### src/rtl/bus_trace.sv
// Bus trace buffer: captures windowed CPU bus reads/writes with a timestamp into a
// first-word-fall-through ring, with overwrite, stop-when-full and triggered capture modes.
module bus_trace #(
    parameter int ADDR_W  = 32,
    parameter int DATA_W  = 32,
    parameter int DEPTH   = 16,
    parameter int STAMP_W = 16
) (
    input  logic                       trc_clk,
    input  logic                       trc_rst_n,
    input  logic                       trc_en,
    input  logic [1:0]                 trc_mode,
    input  logic                       trc_clr,
    input  logic [ADDR_W-1:0]          trc_addr_lo,
    input  logic [ADDR_W-1:0]          trc_addr_hi,
    input  logic [ADDR_W-1:0]          bus_addr,
    input  logic [DATA_W-1:0]          bus_wdata,
    input  logic [DATA_W-1:0]          bus_rdata,
    input  logic                       bus_rd,
    input  logic                       bus_wr,
    output logic                       out_valid,
    input  logic                       out_ready,
    output logic                       out_we,
    output logic [ADDR_W-1:0]          out_addr,
    output logic [DATA_W-1:0]          out_data,
    output logic [STAMP_W-1:0]         out_stamp,
    output logic [$clog2(DEPTH):0]     trc_count,
    output logic                       trc_full,
    output logic [15:0]                trc_ovf_cnt,
    output logic                       trc_trig,
    output logic                       trc_err
);
    localparam int AW = $clog2(DEPTH);
    localparam int CW = AW + 1;

    typedef struct packed {
        logic               we;
        logic [ADDR_W-1:0]  addr;
        logic [DATA_W-1:0]  data;
        logic [STAMP_W-1:0] stamp;
    } entry_t;

    entry_t             mem_q [DEPTH];
    logic [AW-1:0]      wr_ptr_q, wr_ptr_d, rd_ptr_q, rd_ptr_d;
    logic [CW-1:0]      count_q, count_d;
    logic [STAMP_W-1:0] stamp_q;
    logic [15:0]        ovf_q, ovf_d;
    logic               trig_q, trig_d, err_q, err_d;

    logic   in_win, evt, trig_hit, full, pop, cap, overwrite, write, drop, rd_adv;
    entry_t new_ent, head;

    always_comb begin
        in_win    = (bus_addr >= trc_addr_lo) && (bus_addr <= trc_addr_hi);
        evt       = (bus_rd | bus_wr) & in_win;
        trig_hit  = bus_wr && (bus_addr == trc_addr_lo);
        full      = (count_q == CW'(DEPTH));
        pop       = (count_q != '0) && out_ready;
        cap       = 1'b0;
        case (trc_mode)
            2'd1, 2'd2: cap = trc_en & evt;
            2'd3:       cap = trc_en & (trig_q ? evt : trig_hit);
            default:    cap = 1'b0;
        endcase
        // When full with no pop, mode 1 evicts the oldest; modes 2/3 drop the newcomer.
        overwrite = cap & full & ~pop & (trc_mode == 2'd1);
        drop      = cap & full & ~pop & ~overwrite;
        write     = cap & ~drop;
        rd_adv    = pop | overwrite;

        wr_ptr_d  = wr_ptr_q + AW'(write);
        rd_ptr_d  = rd_ptr_q + AW'(rd_adv);
        count_d   = count_q + CW'(write) - CW'(rd_adv);
        ovf_d     = ((drop | overwrite) && ovf_q != 16'hFFFF) ? ovf_q + 16'd1 : ovf_q;
        trig_d    = trig_q | (cap & (trc_mode == 2'd3));
        err_d     = err_q | (evt & bus_rd & bus_wr);

        new_ent.we    = bus_wr;
        new_ent.addr  = bus_addr;
        new_ent.data  = bus_wr ? bus_wdata : bus_rdata;
        new_ent.stamp = stamp_q;

        if (trc_clr) begin
            wr_ptr_d = '0;
            rd_ptr_d = '0;
            count_d  = '0;
            ovf_d    = '0;
            trig_d   = 1'b0;
            err_d    = 1'b0;
        end
    end

    always_ff @(posedge trc_clk or negedge trc_rst_n) begin
        if (!trc_rst_n) begin
            wr_ptr_q <= '0;
            rd_ptr_q <= '0;
            count_q  <= '0;
            stamp_q  <= '0;
            ovf_q    <= '0;
            trig_q   <= 1'b0;
            err_q    <= 1'b0;
        end else begin
            wr_ptr_q <= wr_ptr_d;
            rd_ptr_q <= rd_ptr_d;
            count_q  <= count_d;
            stamp_q  <= stamp_q + STAMP_W'(1);
            ovf_q    <= ovf_d;
            trig_q   <= trig_d;
            err_q    <= err_d;
        end
    end

    // Storage needs no reset: outputs are masked whenever the buffer is empty.
    always_ff @(posedge trc_clk) begin
        if (write && !trc_clr) mem_q[wr_ptr_q] <= new_ent;
    end

    always_comb begin
        head      = mem_q[rd_ptr_q];
        out_valid = (count_q != '0);
        out_we    = out_valid ? head.we    : 1'b0;
        out_addr  = out_valid ? head.addr  : '0;
        out_data  = out_valid ? head.data  : '0;
        out_stamp = out_valid ? head.stamp : '0;
    end

    assign trc_count   = count_q;
    assign trc_full    = full;
    assign trc_ovf_cnt = ovf_q;
    assign trc_trig    = trig_q;
    assign trc_err     = err_q;
endmodule

### config.mk
export PLATFORM = asap7
export DESIGN_NAME = bus_trace
export DESIGN_NICKNAME = d
export VERILOG_FILES = /design/src/rtl/bus_trace.sv
export SDC_FILE = /design/constraint.sdc
export NUM_CORES = 1
export LEC_CHECK = 0
export BUFFER_PORTS_ARGS = -buffer_cell BUFx2_ASAP7_75t_R
export CORE_AREA = 1.5 1.5 67.1 34.6
export CORNER = BC
export CTS_CLUSTER_DIAMETER = 50
export CTS_CLUSTER_SIZE = 14
export DETAILED_ROUTE_END_ITERATION = 8
export DIE_AREA = 0 0 68.6 36.1
export PLACE_DENSITY = 0.75
export SYNTH_ARGS = -nofsm -noshare
export SYNTH_HDL_FRONTEND = slang
export SYNTH_SLANG_ARGS = --single-unit
export TNS_END_PERCENT = 100
### constraint.sdc
# times in ps, capacitances in fF
create_clock -name trc_clk -period 500 [get_ports trc_clk]
set_input_delay 100 -clock trc_clk [delete_from_list [all_inputs] [get_ports trc_clk]]
set_output_delay 100 -clock trc_clk [all_outputs]
set_load 1 [all_outputs]
==> flow_summary.json <==
{
  "outcome": "finished with violations",
  "violations": "setup timing",
  "dp.final_hpwl_um": 18300,
  "fmax_ghz": 1.91,
  "finalInstanceArea_um2": 1050,
  "grt_pass1_vias": 65300,
  "synth_seq_area_share_pct": 40.1,
  "cts-root-buf": "BUFx16f",
  "routed_wl_um": 28900,
  "grt_pass1_wl_um": 41200,
  "dieHeight_um": 36.1,
  "rsz0062_at_grt": "no",
  "cts_num_sinks": 1343,
  "crit_slowest_cell": "OA211x2",
  "synth_cells": 7735,
  "drive_above_1_share_pct": 28.9,
  "first_iter_violations": 1982,
  "vias_per_cell": 9.52,
  "yosysMostFrequentCell": "DFFHQNx1",
  "power_mw": 13.0,
  "cts.htree.levels": 3,
  "synth_top_area_share_pct": 38.3,
  "wl_per_cell_um": 3.58,
  "antenna_cells": 0,
  "synth_largest_area_cell": "DFFHQNx1",
  "skew_ps": 13.6,
  "ant_nets": 0,
  "die_w_um": 68.6,
  "slew_violations": 0,
  "avgSynthCellArea_um2": 0.128,
  "ios": 275,
  "place.gp.congestion": 0.586,
  "stdcell_count": 8078,
  "startpoint_type": "flip-flop",
  "leakagePower_nw": 778,
  "dpl_cell_area_um2": 998,
  "slew_headroom_pct": 10.1,
  "postCtsHoldBufs": 0,
  "fin_nets": 7860,
  "synthArstFlopShare_pct": 3.50,
  "num-fill-cells": 9712,
  "critPathRequiredTime_ps": 400,
  "cts_made_buffers": 105,
  "peakVddDrop_mv": 6.69,
  "vias": 76900,
  "setup_violations": 7,
  "synth_cell_types": 47,
  "grt_max_degree": 117,
  "finalHoldViolations": 0,
  "netlist_area_um2": 987,
  "yosysWarnings": 1,
  "endpoint_kind": "output pin",
  "numPlacedInstances": 7946,
  "cts_buffer_depth": 3,
  "die_area_um2": 2480,
  "portBuffers": 274,
  "worstRegToRegCells": 11,
  "powerDensity_nw_per_um2": 12500,
  "tritoncts": "done",
  "tns_ps": -123,
  "fin_ws_ps": -23.3,
  "row_count": 122,
  "start_util_pct": 45.7,
  "firstDrtPassIters": 5,
  "drc": 0,
  "core-area_um2": 2160,
  "crit_arrival_ps": 423,
  "slowest_delay_ps": 65,
  "syn_to_final_growth_pct": 6.21,
  "hold_path.class": "in2async",
  "ys_ff_latch": 1343,
  "tightest_slew_ps": 288,
  "crit_type": "reg2out",
  "yosys-top-cells-area": "DFFHQNx1 38%, AOI21x1 12%, AND3x1 9.6%",
  "worstPathMaxFanout": 78,
  "fin_crit_sh_pct": 105,
  "drv_cap": 0,
  "synthTopCellsByCount": "1,296 x DFFHQNx1, 1,084 x AND3x1, 985 x AOI21x1",
  "synthFlopType": "DFFHQNx1",
  "track_usage_pct": 13.4,
  "clk_pin_slew_ps": 12,
  "crit_chain": "BUFx6f, BUFx6f, BUFx6f, OA211x2, OR3x1, AND3x1, OA21x2, BUFx2",
  "clock_latency_ps": 88,
  "cp_common_cell": "BUFx6f",
  "overflow": 0,
  "fin_crit_ps": 523
}
-- metal layers --
layer	global-route usage, %	wire length, um	part of all wire [%]	vias up
M1	-	-	-	26400
M2	34.4	10300	36	42100
M3	24.5	12600	44	7724
M4	4.97	5350	19	684
M5	1.62	607	2.1	18
M6	0.0220	15	0.052	0
M7	0	0	0	-
-- layout make-up --
class | count | area, um^2 | area share (%)
Tie cell | 47 | 2.06 | 0.196
Tap cell | 368 | 10.7 | 1.02
Inverter | 571 | 25.1 | 2.40
Sequential cell | 1343 | 396 | 37.8
Timing Repair Buffer | 637 | 61.7 | 5.89
Clock buffer | 125 | 48.7 | 4.65
Multi-Input combinational cell | 4985 | 503 | 48.0
Clock inverter | 2 | 0.292 | 0.0278
-- power breakdown --
part	total, mW	internal [mW]	leakage, nW	switching [mW]
sequential	4.51	4.36	180	0.158
combinational	4.02	1.89	547	2.12
clock	4.52	2.95	50.6	1.57
-- cells in the final DEF (no fill, tap or decap), types with 5 or more instances in the layout --
master,n
DFFHQNx1,1296
AND3x1,1078
AOI21x1,985
AO21x1,595
INVx1,565
OA21x2,520
OA211x2,477
NAND2x1,387
AND2x2,337
BUFx2,290
BUFx3,229
OAI21x1,224
OR3x1,191
BUFx6f,126
BUFx24,115
XNOR2x2,50
DFFASRHQNx1,47
TIEHIx1,47
NAND2x2,17
NOR2x1,13
XOR2x2,11
MAJx2,10
AND4x1,9
AND3x2,9
AO22x1,8
OR2x2,7
AOI22x1,7
AO221x1,6
AND5x1,5
-- timing repair --
| item | in CTS | in global routing |
|---|---|---|
| setup buffers | 5 | 0 |
| gates resized for setup | 2 | 6 |
| endpoints found under the hold margin | 0 | 0 |
| pin swaps | 0 | 5 |
| endpoints found under the setup margin | 34 | 15 |
| gates cloned | 0 | 0 |
-- stage by stage --
stage               utilization [%]  hold slack [ps]  setup slack, ps
detailed placement             46.2             35.8             19.7
floorplan                         -             28.3             68.8
global route                   48.5             16.3            0.639
finish                         48.5             19.8            -23.3
CTS                            48.5             5.87             8.66
global placement               46.2             35.4             20.1
-- flip-flops by register name, summed over array words and instances (netlist names) --
signal / cells
trc_count: 5
mem_q: 1296
trc_ovf_cnt: 16
stamp_q: 16
trc_trig: 1
wr_ptr_q: 4
rd_ptr_q: 4
trc_err: 1
-- logic make-up after synthesis --
kind of cell             share of synthesized area (%)
AO/OA/AOI/OAI                                     31.2
other                                          0.00443
buffers and inverters                             8.92
flip-flops                                        40.1
adder cells (fa/ha/maj)                          0.154
XOR/XNOR                                          1.03
AND/OR/NAND/NOR                                   18.5
-- worst paths after layout --
path	startpoint	endpoint	slack, ps
worst max-delay path	rd_ptr_q[0]	out_addr[22]	-23
worst min-delay path	trc_rst_n	trc_err	20
worst max register to register	trc_ovf_cnt[2]	trc_ovf_cnt[8]	114
worst min register to register	mem_q[0][42]	mem_q[0][42]	36
max in group asynchronous	trc_rst_n	stamp_q[6]	383
min in group trc_clk	mem_q[0][42]	mem_q[0][42]	36
-- worst max-delay path: cells and delay by family (launching register included) --
family,cells,cell delay (ps)
and+or+nand+nor,2,39
AOI/OAI and AO/OA,2,84
buffers and inverters,4,73
DFF,1,43
Power figures use the tool's default switching activity.
